===== src/rtl/imm_extend_unit_if.sv =====
`default_nettype none
// ============================================================================
// Module   : imm_extend_unit_if
// Purpose  : Decoder-side request and ALU-side result bundle for the
//            immediate-extension stage.
// Revision : 1.0  initial release
// ============================================================================
interface imm_extend_unit_if #(
    parameter int IMM_W  = 7,
    parameter int DATA_W = 16
);
    logic              in_valid;
    logic [IMM_W-1:0]  immediate;
    logic [1:0]        mode;
    logic              stall;
    logic              flush;
    logic              out_valid;
    logic [DATA_W-1:0] ext_immediate;
    logic              prefix_pending;

    modport master (
        output in_valid, immediate, mode, stall, flush,
        input  out_valid, ext_immediate, prefix_pending
    );

    modport slave (
        input  in_valid, immediate, mode, stall, flush,
        output out_valid, ext_immediate, prefix_pending
    );
endinterface
`default_nettype wire


===== src/rtl/imm_extend_unit.sv =====
`default_nettype none
// ============================================================================
// Module   : imm_extend_unit
// Purpose  : Registered sign/zero/shift/prefix immediate extender feeding the
//            ALU operand mux, with pipeline stall and flush.
// Revision : 1.0  initial release
// ============================================================================
module imm_extend_unit #(
    parameter int IMM_W  = 7,
    parameter int DATA_W = 16,
    parameter int SHIFT  = 9
) (
    input  wire logic          clk,
    input  wire logic          rst_n,
    imm_extend_unit_if.slave   bus
);
    localparam int         PRE_W       = DATA_W - IMM_W;
    localparam logic [1:0] MODE_SEXT   = 2'b00;
    localparam logic [1:0] MODE_ZEXT   = 2'b01;
    localparam logic [1:0] MODE_SHL    = 2'b10;
    localparam logic [1:0] MODE_PREFIX = 2'b11;

    logic              out_valid_q, out_valid_d;
    logic [DATA_W-1:0] ext_q, ext_d;
    logic [PRE_W-1:0]  prefix_q, prefix_d;
    logic              pending_q, pending_d;

    logic [DATA_W-1:0] w_sext;
    logic [DATA_W-1:0] w_zext;
    logic [DATA_W-1:0] w_shl;
    logic [DATA_W-1:0] w_concat;

    assign w_sext   = {{PRE_W{bus.immediate[IMM_W-1]}}, bus.immediate};
    assign w_zext   = {{PRE_W{1'b0}}, bus.immediate};
    assign w_shl    = w_zext << SHIFT;
    // Shifting the prefix up by IMM_W and truncating is just the low bits of the concat.
    assign w_concat = {prefix_q, bus.immediate};

    always_comb begin
        out_valid_d = out_valid_q;
        ext_d       = ext_q;
        prefix_d    = prefix_q;
        pending_d   = pending_q;

        if (bus.flush) begin
            out_valid_d = 1'b0;
            prefix_d    = '0;
            pending_d   = 1'b0;
        end else if (!bus.stall) begin
            out_valid_d = 1'b0;
            if (bus.in_valid) begin
                if (bus.mode == MODE_PREFIX) begin
                    prefix_d  = w_concat[PRE_W-1:0];
                    pending_d = 1'b1;
                end else begin
                    out_valid_d = 1'b1;
                    prefix_d    = '0;
                    pending_d   = 1'b0;
                    if (pending_q) begin
                        ext_d = w_concat;
                    end else begin
                        case (bus.mode)
                            MODE_SEXT: ext_d = w_sext;
                            MODE_ZEXT: ext_d = w_zext;
                            MODE_SHL:  ext_d = w_shl;
                            default:   ext_d = w_zext;
                        endcase
                    end
                end
            end
        end
    end

    always_ff @(posedge clk or negedge rst_n) begin
        if (!rst_n) begin
            out_valid_q <= 1'b0;
            ext_q       <= '0;
            prefix_q    <= '0;
            pending_q   <= 1'b0;
        end else begin
            out_valid_q <= out_valid_d;
            ext_q       <= ext_d;
            prefix_q    <= prefix_d;
            pending_q   <= pending_d;
        end
    end

    assign bus.out_valid      = out_valid_q;
    assign bus.ext_immediate  = ext_q;
    assign bus.prefix_pending = pending_q;
endmodule
`default_nettype wire

===== src/flat_wrapper.sv =====
// flat-port wrapper written by rule: the top's interface ports become plain ports
module imm_extend_unit_flat 
#(
    parameter int IMM_W  = 7,
    parameter int DATA_W = 16,
    parameter int SHIFT  = 9
)
  (clk, rst_n, bus_in_valid, bus_immediate, bus_mode, bus_stall, bus_flush, bus_out_valid, bus_ext_immediate, bus_prefix_pending);
  imm_extend_unit_if #(.IMM_W(IMM_W), .DATA_W(DATA_W)) bus_i ();
  input  wire logic clk;
  input  wire logic rst_n;
  input wire logic [$bits(bus_i.in_valid)-1:0] bus_in_valid;
  input wire logic [$bits(bus_i.immediate)-1:0] bus_immediate;
  input wire logic [$bits(bus_i.mode)-1:0] bus_mode;
  input wire logic [$bits(bus_i.stall)-1:0] bus_stall;
  input wire logic [$bits(bus_i.flush)-1:0] bus_flush;
  output wire logic [$bits(bus_i.out_valid)-1:0] bus_out_valid;
  output wire logic [$bits(bus_i.ext_immediate)-1:0] bus_ext_immediate;
  output wire logic [$bits(bus_i.prefix_pending)-1:0] bus_prefix_pending;
  assign bus_i.in_valid = bus_in_valid;
  assign bus_i.immediate = bus_immediate;
  assign bus_i.mode = bus_mode;
  assign bus_i.stall = bus_stall;
  assign bus_i.flush = bus_flush;
  assign bus_out_valid = bus_i.out_valid;
  assign bus_ext_immediate = bus_i.ext_immediate;
  assign bus_prefix_pending = bus_i.prefix_pending;
  imm_extend_unit #(.IMM_W(IMM_W), .DATA_W(DATA_W), .SHIFT(SHIFT)) u_core (.clk(clk), .rst_n(rst_n), .bus(bus_i));
endmodule

===== config.mk =====
export PLATFORM = asap7
export DESIGN_NAME = imm_extend_unit_flat
export DESIGN_NICKNAME = d
export VERILOG_FILES = /design/src/rtl/imm_extend_unit_if.sv /design/src/rtl/imm_extend_unit.sv /design/src/flat_wrapper.sv
export SDC_FILE = /design/constraint.sdc
export NUM_CORES = 1
export LEC_CHECK = 0
export ABC_AREA = 1
export ABC_CLOCK_PERIOD_IN_PS = 290
export BUFFER_PORTS_ARGS = -buffer_cell BUFx2_ASAP7_75t_R
export CAP_MARGIN = 20
export CORE_ASPECT_RATIO = 1.25
export CORE_UTILIZATION = 40
export CORNER = BC
export CTS_CLUSTER_DIAMETER = 5
export DETAILED_ROUTE_END_ITERATION = 16
export PLACE_DENSITY = 0.63
export SETUP_SLACK_MARGIN = 2.0
export SLEW_MARGIN = 20
export SYNTH_ARGS = -nofsm -noshare
export SYNTH_HDL_FRONTEND = slang
export SYNTH_SLANG_ARGS = --single-unit

===== constraint.sdc =====
# times in ps, capacitances in fF
create_clock -name clk -period 290 [get_ports clk]
set_input_delay 29 -clock clk [delete_from_list [all_inputs] [get_ports clk]]
set_output_delay 29 -clock clk [all_outputs]
set_load 1 [all_outputs]

==> flow_metrics.tcl, run 1 <==
set metrics [dict create \
    status "completed" \
    io_buffers 31 \
    setup_viol 0 \
    ys_warn_count 1 \
    async_flop_share 1.00 \
    min_from "bus_immediate[3]" \
    synth_comb_area_leader "compound AO/OA/AOI/OAI gates" \
    final_cell_area_um2 26.4 \
    grt_pass1_wl_um 618 \
    whs_endpoint "u_core.prefix_q[3]$_DFFE_PN0P_" \
    cp.arrival_ps 226 \
    start_kind "flip-flop" \
    place_congestion 0.485 \
    peakVddDrop_mv 2.30 \
    synth-xor-area-share 0 \
    dieArea_um2 86.9 \
    leakagePower_nw 10.3 \
    ant_nets 0 \
    syn_area_um2 21.4 \
    drv_slew 0 \
    wl_per_cell_um 1.46 \
    dr_wl_m4_um 25 \
    yosysTopAreaCell "DFFASRHQNx1" \
    cap_viol_max_count 0 \
    ys_top_cells_by_area "DFFASRHQNx1, AOI21x1, NAND2x1" \
    num_rows 29 \
    place_area_um2 26.0 \
    vias 1395 \
    ys_seq_area_frac 0.479 \
    final_nets 217 \
    syn_inst 144 \
    routed-wl-m3_um 207 \
    drc 0 \
    clk_pin_slew_ps 32 \
    crit_top_cell "NAND2x1" \
    grt_max_degree 28 \
    cp-end-kind "flip-flop" \
    yosysMostFrequentCell "INVx1" \
    cp_top_family "flip-flops" \
    m2_length_um 132 \
    n_antenna_cell 0 \
    cts.repair.resized 0 \
    powerDensity_nw_per_um2 10600 \
    drt_wl_total_um 380 \
    cts_buffers 3 \
    drtIter0Drc 24 \
    synthAdderAreaFrac 0 \
    ios 32 \
    initial_utilization 0.421 \
    grt.overflow.total 0 \
    viasPerCell 5.37 \
    h-tree-depth 1 \
    fp.dieW_um 8.54 \
    fin_crit_sh 0.698 \
    reg2reg_slack_ps 87 \
    die_y_um 10.2 \
    timing.rr.start "u_core.bus.prefix_pending$_DFFE_PN0P_" \
    crit_fanout 12 \
    grt_pass1_vias 1365 \
    clock_path_buffers 2 \
    dr.pass1.iters 2 \
    synthTopCellsByCount "INVx1, DFFASRHQNx1, AOI21x1, NAND2x1, NOR2x1" \
    clkSinkCount 27 \
    cts-root-buf "BUFx2" \
    area_delta_synth_final_pct 23.5 \
    synthDistinctLibCells 18 \
    synth_ff_type "DFFASRHQNx1" \
    synth_top_area_share 0.479 \
    hold_violations 0 \
    synth_simple_gate_area_frac 0.203 \
    relSlewSlack 0.682 \
    grt_use_total 0.0579 \
    final.setup.tns_ps 0 \
    rsz0062_at_grt "false" \
    cp_cell_sequence "NAND2x1 > NOR2x2 > INVx2 > NAND2x1 > OAI21x1" \
    clk_latency_ps 36 \
    ys_ff_latch 27 \
    path_buf_inv 1 \
    skew_ps 2.49 \
    slowest_stage "DFFASRHQNx1" \
    tightest_slew_ps 102 \
    postLayoutCoreUtil 0.520 \
    critPathKind "flip-flop to flip-flop" \
    finalCriticalPeriod_ps 203 \
    avgSynthCellArea_um2 0.148 \
    required_ps 313 \
    r2r_cells 5 \
    worstHoldPathType "primary input to flip-flop" \
    synth_compound_area_frac 0.231 \
    coreArea_um2 50.7 \
    fill_cells 302 \
    min_path_cells 3 \
    fmax_mhz 4940 \
    r2r_end "u_core.bus.ext_immediate[5]$_DFFE_PN0P_" \
    cts_tree "done" \
    drive_gt1_frac 0.228 \
    cpPeakStageDelay_ps 84 \
    dp_hpwl_um 301 \
]
==> how the worst max path moves through the flow <==
stage,from,to,slack [ps],cells past startpoint
2_1_floorplan,u_core.bus.prefix_pending$_DFFE_PN0P_,u_core.bus.ext_immediate[0]$_DFFE_PN0P_,152,5
3_5_place_dp,u_core.bus.prefix_pending$_DFFE_PN0P_,u_core.bus.ext_immediate[3]$_DFFE_PN0P_,92,5
5_1_grt,u_core.bus.prefix_pending$_DFFE_PN0P_,u_core.bus.ext_immediate[3]$_DFFE_PN0P_,78,5
4_1_cts,u_core.bus.prefix_pending$_DFFE_PN0P_,u_core.bus.ext_immediate[3]$_DFFE_PN0P_,86,5
3_3_place_gp,u_core.bus.prefix_pending$_DFFE_PN0P_,u_core.bus.ext_immediate[3]$_DFFE_PN0P_,97,5
6_report,u_core.bus.prefix_pending$_DFFE_PN0P_,u_core.bus.ext_immediate[5]$_DFFE_PN0P_,87,5
==> power by group <==
part | internal (mW) | total (mW) | switching [mW]
logic | 0.0368 | 0.0938 | 0.0570
registers | 0.121 | 0.128 | 0.00652
clock network | 0.0186 | 0.0589 | 0.0403
total | 0.177 | 0.280 | 0.104
==> per-layer routing <==
layer | GRT usage | vias up | share of wire
M5 | 0.0222 | 0 | 0.037
M2 | 0.115 | 783 | 0.35
M6 | 0 | 0 | 0
M4 | 0.0169 | 19 | 0.066
M1 | - | 535 | -
M7 | 0 | - | 0
M3 | 0.127 | 58 | 0.54
==> worst register-to-register path, stage by stage, from the launching register on <==
cell and delay, ps:
DFFASRHQNx1 84, NAND2x1 37, NOR2x2 25, INVx2 23
NAND2x1 11, OAI21x1 10
==> stage by stage <==
| step | power, mW | worst slack (ps) | instances | hold WS [ps] |
|---|---|---|---|---|
| after floorplan | 0.194 | 152 | 170 | 12.1 |
| after global routing | 0.292 | 77.7 | 260 | 2.84 |
| after global placement | 0.224 | 96.7 | 255 | 39.7 |
| final | 0.280 | 87.5 | 260 | 3.18 |
| after CTS | 0.283 | 86.3 | 259 | 0.260 |
| after detailed placement | 0.226 | 91.7 | 255 | 39.8 |
==> placed cells by master, fill, tap and decap left out <==
master | synthesis | routed
AO21x1 | 1 | 1
NAND2x2 | 2 | 2
NOR3x2 | 1 | 1
OAI22x1 | 10 | 10
AND2x4 | 1 | 1
AOI21x1 | 18 | 18
NOR2x2 | 3 | 3
DFFASRHQNx1 | 27 | 27
INVx2 | 2 | 2
AND3x1 | 1 | 1
BUFx2 | 2 | 36
NAND3x2 | 1 | 1
TIEHIx1 | 1 | 27
NAND2x1 | 18 | 18
OAI21x1 | 11 | 11
INVx1 | 29 | 29
NOR2x1 | 14 | 14
==> registers in the layout, summed over array words and instances (netlist names) <==
signal,count
u_core.bus.prefix_pending,1
u_core.prefix_q,9
u_core.bus.ext_immediate,16
u_core.bus.out_valid,1
==> logic make-up (layout without fill, tap and decap cells) <==
logic type             Yosys count  count (layout)
buffers and inverters           35              67
AO/OA/AOI/OAI                   40              40
AND/OR/NAND/NOR                 41              41
other                            1              27
flip-flops                      27              27
==> final cells by class <==
type                       count  area (um2)  share of cell area
tap                           58        1.69              0.0641
tie                           27        1.18              0.0448
multi-input combinational     81        9.27               0.351
sequential                    27        10.2               0.388
timing repair buffer          32        2.33              0.0884
inverter                      31        1.39              0.0525
clock buffer                   4       0.292              0.0110
==> repair_timing <==
item,in CTS,in global routing
hold buffers,0,1
setup buffers,0,0
endpoints found under the hold margin,0,1
(Power assumes the default switching activity.)
==> run 2: changes to the inputs <==
--- a/config.mk
+++ b/config.mk
@@ -6,7 +6,7 @@
 export NUM_CORES = 1
 export LEC_CHECK = 0
 export ABC_AREA = 1
-export ABC_CLOCK_PERIOD_IN_PS = 290
+export ABC_CLOCK_PERIOD_IN_PS = 165
 export BUFFER_PORTS_ARGS = -buffer_cell BUFx2_ASAP7_75t_R
 export CAP_MARGIN = 20
 export CORE_ASPECT_RATIO = 1.25
@@ -14,7 +14,7 @@
 export CORNER = BC
 export CTS_CLUSTER_DIAMETER = 5
 export DETAILED_ROUTE_END_ITERATION = 16
-export PLACE_DENSITY = 0.63
+export PLACE_DENSITY = 0.66
 export SETUP_SLACK_MARGIN = 2.0
 export SLEW_MARGIN = 20
 export SYNTH_ARGS = -nofsm -noshare
==> constraint.sdc (replaced) <==
# times in ps, capacitances in fF
create_clock -name clk -period 165 [get_ports clk]
set_input_delay 16.5 -clock clk [delete_from_list [all_inputs] [get_ports clk]]
set_output_delay 16.5 -clock clk [all_outputs]
set_load 1 [all_outputs]
==> run 2 against run 1 <==
Effect of this change:
- clock power is 78% higher
- clock skew is 0.96 ps higher
- via count is 4.1% higher
- largest cell class unchanged
- largest power group unchanged
==> flow_metrics.tcl, run 2 (synthesis gave the netlist of run 1 again) <==
set metrics [dict create \
    status "completed" \
    h-tree-depth 1 \
    routed-wl-m3_um 202 \
    initial_utilization 0.421 \
    cts_buffers 3 \
    coreArea_um2 50.7 \
    hold_violations 0 \
    ios 32 \
    cp-end-kind "flip-flop" \
    clkSinkCount 27 \
    drt_wl_total_um 388 \
    cts_tree "done" \
    num_rows 29 \
    p_sw_frac 0.371 \
    start_kind "flip-flop" \
    drtIter0Drc 22 \
    crit_fanout 7 \
    postLayoutCoreUtil 0.541 \
    fin_crit_sh 0.834 \
    clk_pin_slew_ps 34 \
    clock_path_buffers 2 \
    pwr-share-clk 0.210 \
    final.setup.tns_ps 0 \
    skew_ps 3.44 \
    dr.pass1.iters 2 \
    place_congestion 0.483 \
    wl_per_cell_um 1.42 \
    fmax_mhz 7270 \
    cp.arrival_ps 161 \
    finalCriticalPeriod_ps 138 \
    cts-root-buf "BUFx2" \
    critPathKind "flip-flop to flip-flop" \
    fill_cells 277 \
    m2_length_um 135 \
    final_cell_mix "BUFx2, INVx1, DFFASRHQNx1, TIEHIx1" \
    cap_viol_max_count 0 \
    die_y_um 10.2 \
    final_nets 230 \
    final_common_cell "BUFx2" \
    ant_nets 0 \
    grt_max_degree 26 \
    setup_viol 0 \
    dr_wl_m4_um 26 \
    dieArea_um2 86.9 \
    p_seq_frac 0.445 \
    relSlewSlack 0.716 \
    grt.overflow.total 0 \
    worstHoldPathType "primary input to flip-flop" \
    cts.repair.resized 0 \
    grt_use_total 0.0601 \
    fp.dieW_um 8.54 \
    rsz0062_at_grt "false" \
    grt_pass1_vias 1426 \
    drc 0 \
    power.internal_mw 0.316 \
    leakagePower_nw 11.3 \
    dp_hpwl_um 310 \
    vias 1452 \
    viasPerCell 5.32 \
    clk_latency_ps 37 \
    required_ps 189 \
    area_delta_synth_final_pct 28.4 \
    grt_pass1_wl_um 643 \
    p_comb_frac 0.345 \
    n_antenna_cell 0 \
    largest_reg_flops 16 \
    io_buffers 31 \
    powerDensity_nw_per_um2 18300 \
    drive_gt1_frac 0.274 \
    peakVddDrop_mv 4.15 \
    tightest_slew_ps 90.9 \
    drv_slew 0 \
    p_sw_mw 0.186 \
]
run 2: cell count changes in the layout (fill, tap and decap cells not counted):
cell | before | now
BUFx6f | 0 | 1
BUFx3 | 0 | 3
BUFx2 | 36 | 45
run 2: power groups by stage:
stage               logic (mW)  registers [mW]  clock network (mW)
floorplan                0.112           0.228                   0
global placement         0.169           0.229                   0
detailed placement       0.170           0.229                   0
CTS                      0.175           0.224               0.107
global route             0.184           0.225               0.112
finish                   0.173           0.224               0.105
run 2: critical path, stage by stage (launching register included):
cell and delay [ps]:
DFFASRHQNx1 53, NAND2x1 23, NOR2x2 12, INVx2 16, NAND2x1 10, OAI21x1 9
run 2: path summary, 6_finish.rpt:
path / startpoint / to / slack (ps) / cells after the start
max: u_core.bus.prefix_pending$_DFFE_PN0P_ / u_core.bus.ext_immediate[2]$_DFFE_PN0P_ / 27 / 5
max in group asynchronous: rst_n / u_core.prefix_q[7]$_DFFE_PN0P_ / 108 / 4
min reg2reg: u_core.prefix_q[7]$_DFFE_PN0P_ / u_core.prefix_q[7]$_DFFE_PN0P_ / 40 / 1
min in group asynchronous: rst_n / u_core.prefix_q[8]$_DFFE_PN0P_ / 9 / 3
min: bus_immediate[1] / u_core.prefix_q[1]$_DFFE_PN0P_ / 3 / 4
max reg2reg: u_core.bus.prefix_pending$_DFFE_PN0P_ / u_core.bus.ext_immediate[2]$_DFFE_PN0P_ / 27 / 5
run 2: area by class of cell:
cell class	count	area (um2)	area share
Inverter	31	1.39	0.0505
Timing Repair Buffer	45	3.40	0.124
Tap cell	58	1.69	0.0616
Clock buffer	4	0.292	0.0106
Sequential cell	27	10.2	0.373
Tie cell	27	1.18	0.0430
Multi-Input combinational cell	81	9.27	0.338
run 2: through the flow:
stage	power [mW]	cell area [um2]	hold slack, ps	setup slack (ps)	std cells
after floorplan	0.340	22.5	-0.403	27.4	170
after global placement	0.398	26.4	32.5	24.4	259
after detailed placement	0.399	26.4	33.6	21.9	259
after CTS	0.507	27.5	2.35	27.1	273
after global routing	0.520	27.5	1.86	21.3	273
final	0.502	27.5	3.03	27.4	273
run 2: layer usage:
| metal | share of wire | vias up | global-route usage |
|---|---|---|---|
| M1 | - | 561 | - |
| M2 | 0.35 | 806 | 0.122 |
| M3 | 0.52 | 65 | 0.130 |
| M4 | 0.067 | 20 | 0.0164 |
| M5 | 0.057 | 0 | 0.0232 |
| M6 | 0 | 0 | 0 |
| M7 | 0 | - | 0 |
run 2: repair_timing:
| item | 4_1_cts | 5_1_grt |
|---|---|---|
| setup buffers | 0 | 0 |
| hold endpoints to repair | 47 | 0 |
| hold buffers | 10 | 0 |
==> run 3: changes to the inputs <==
--- a/config.mk
+++ b/config.mk
@@ -6,7 +6,7 @@
 export NUM_CORES = 1
 export LEC_CHECK = 0
 export ABC_AREA = 1
-export ABC_CLOCK_PERIOD_IN_PS = 165
+export ABC_CLOCK_PERIOD_IN_PS = 140
 export BUFFER_PORTS_ARGS = -buffer_cell BUFx2_ASAP7_75t_R
 export CAP_MARGIN = 20
 export CORE_ASPECT_RATIO = 1.25
@@ -14,7 +14,7 @@
 export CORNER = BC
 export CTS_CLUSTER_DIAMETER = 5
 export DETAILED_ROUTE_END_ITERATION = 16
-export PLACE_DENSITY = 0.66
+export PLACE_DENSITY = 0.63
 export SETUP_SLACK_MARGIN = 2.0
 export SLEW_MARGIN = 20
 export SYNTH_ARGS = -nofsm -noshare
==> constraint.sdc (replaced) <==
# times in ps, capacitances in fF
create_clock -name clk -period 140 [get_ports clk]
set_input_delay 14 -clock clk [delete_from_list [all_inputs] [get_ports clk]]
set_output_delay 14 -clock clk [all_outputs]
set_load 1 [all_outputs]
==> run 3 against run 2 <==
Effect of this change:
- wire length is 3.6% higher
- cell area is 3.0% higher
- sequential share of layout area is 1.1 points lower
- total power is 28% higher
- maximum frequency is 3.0% higher
- worst setup slack worse by 21 ps
- core utilization is 1.6 points higher
- sequential cell count stayed put
- critical endpoint is now u_core.bus.ext_immediate[11]$_DFFE_PN0P_
- highest routed layer unchanged
==> flow_metrics.tcl, run 3 (synthesis gave the netlist of run 1 again) <==
set metrics [dict create \
    status "completed" \
    clk_pin_slew_ps 34 \
    drc 0 \
    slowest_stage "DFFASRHQNx1" \
    cts-root-buf "BUFx2" \
    grt_use_total 0.0618 \
    coreArea_um2 50.7 \
    drt_wl_total_um 402 \
    clk_latency_ps 38 \
    required_ps 165 \
    ant_nets 0 \
    worstHoldPathType "primary input to flip-flop" \
    clkSinkCount 27 \
    place_area_um2 26.7 \
    largest_reg_flops 16 \
    grt_pass1_vias 1474 \
    powerDensity_nw_per_um2 22700 \
    ios 32 \
    relSlewSlack 0.715 \
    cp-end-kind "flip-flop" \
    initial_utilization 0.421 \
    dp_hpwl_um 312 \
    p_comb_frac 0.328 \
    setup_slack_ps 6.36 \
    drive_gt1_frac 0.300 \
    skew_ps 3.97 \
    dieArea_um2 86.9 \
    pwr-share-clk 0.261 \
    drv_slew 0 \
    area_delta_synth_final_pct 32.3 \
    dr.pass1.iters 2 \
    p_sw_frac 0.350 \
    final.setup.tns_ps 0 \
    cts_tree "done" \
    cp_cell_sequence "INVx1 > NOR2x1 > NOR2x2 > AOI21x1" \
    p_sw_mw 0.224 \
    fp.dieW_um 8.54 \
    drtIter0Drc 13 \
    leakagePower_nw 12.1 \
    start_kind "flip-flop" \
    n_antenna_cell 0 \
    wl_per_cell_um 1.43 \
    final_cells 281 \
    grt.overflow.total 0 \
    peakVddDrop_mv 5.07 \
    critPathKind "flip-flop to flip-flop" \
    grt_pass1_wl_um 661 \
    h-tree-depth 1 \
    fmax_mhz 7480 \
    die_y_um 10.2 \
    io_buffers 31 \
    final_common_cell "BUFx2" \
    num_rows 29 \
    cp_top_family "flip-flops" \
    grt_max_degree 28 \
    finalCriticalPeriod_ps 134 \
    crit_fanout 6 \
    final_cell_area_um2 28.3 \
    place_congestion 0.496 \
    final_nets 238 \
    final_cell_mix "BUFx2, INVx1, DFFASRHQNx1, TIEHIx1" \
    hold_violations 0 \
    rsz0062_at_grt "true" \
    p_total_mw 0.641 \
    post-place-ws_ps 9.10 \
    cp.arrival_ps 159 \
    fin_crit_sh 0.955 \
    path_buf_inv 1 \
    viasPerCell 5.29 \
    vias 1486 \
    tightest_slew_ps 91.3 \
    numPlacedInstances 262 \
    clock_path_buffers 2 \
    setup_viol 0 \
    power.internal_mw 0.417 \
    cts_buffers 3 \
    cpPeakStageDelay_ps 52 \
    cap_viol_max_count 0 \
    p_seq_frac 0.410 \
]
==> run 3: cell types whose count changed in the layout (fill, tap and decap cells not counted), sizes merged <==
cell  change
BUF       +8
==> run 3: tightest hold or removal path: stages <==
cell     delay [ps]
BUFx2            10
BUFx2            15
INVx1             8
OAI22x1           6
==> run 3: cell type report <==
cell class,instances,area [um2]
Multi-Input combinational cell,81,9.27
Timing Repair Buffer,53,4.05
Clock buffer,4,0.452
Tap cell,58,1.69
Sequential cell,27,10.2
Inverter,31,1.40
Fill cell,298,22.5
Tie cell,27,1.18
==> run 3: final timing paths <==
path / startpoint / endpoint / slack [ps] / cells after the start
min in group asynchronous: rst_n / u_core.bus.ext_immediate[6]$_DFFE_PN0P_ / 6 / 3
max in group asynchronous: rst_n / u_core.prefix_q[8]$_DFFE_PN0P_ / 110 / 3
worst min-delay path: bus_immediate[4] / u_core.prefix_q[4]$_DFFE_PN0P_ / 0.5 / 4
worst max-delay path: u_core.bus.prefix_pending$_DFFE_PN0P_ / u_core.bus.ext_immediate[11]$_DFFE_PN0P_ / 6 / 4
worst max register to register: u_core.bus.prefix_pending$_DFFE_PN0P_ / u_core.bus.ext_immediate[11]$_DFFE_PN0P_ / 6 / 4
worst min register to register: u_core.prefix_q[6]$_DFFE_PN0P_ / u_core.prefix_q[6]$_DFFE_PN0P_ / 40 / 1
==> run 3: stage by stage <==
stage                     hold slack [ps]  utilization
after floorplan                     -2.90            -
after CTS                           0.413        0.554
final                               0.521        0.557
after global placement               30.5        0.526
after detailed placement             30.3        0.526
after global routing                0.701        0.557
==> run 3: per-layer routing <==
layer / up-vias / wire length [um] / global-route usage
M7: - / 0 / 0
M6: 0 / 0 / 0
M5: 0 / 20 / 0.0257
M4: 21 / 34 / 0.0174
M3: 73 / 206 / 0.127
M2: 814 / 141 / 0.132
M1: 578 / - / -
==> run 3: power groups by stage <==
stage	Combinational [mW]	Sequential, mW	Clock, mW
CTS	0.211	0.264	0.171
finish	0.211	0.263	0.167
floorplan	0.132	0.269	0
global placement	0.201	0.270	0
global route	0.223	0.265	0.177
detailed placement	0.203	0.270	0
==> run 3: what timing repair did <==
item,4_1_cts,5_1_grt
endpoints found under the hold margin,47,1
hold buffers,13,1
setup buffers,0,1
endpoints found under the setup margin,2,13
pin swaps,1,2
gates resized for setup,0,2
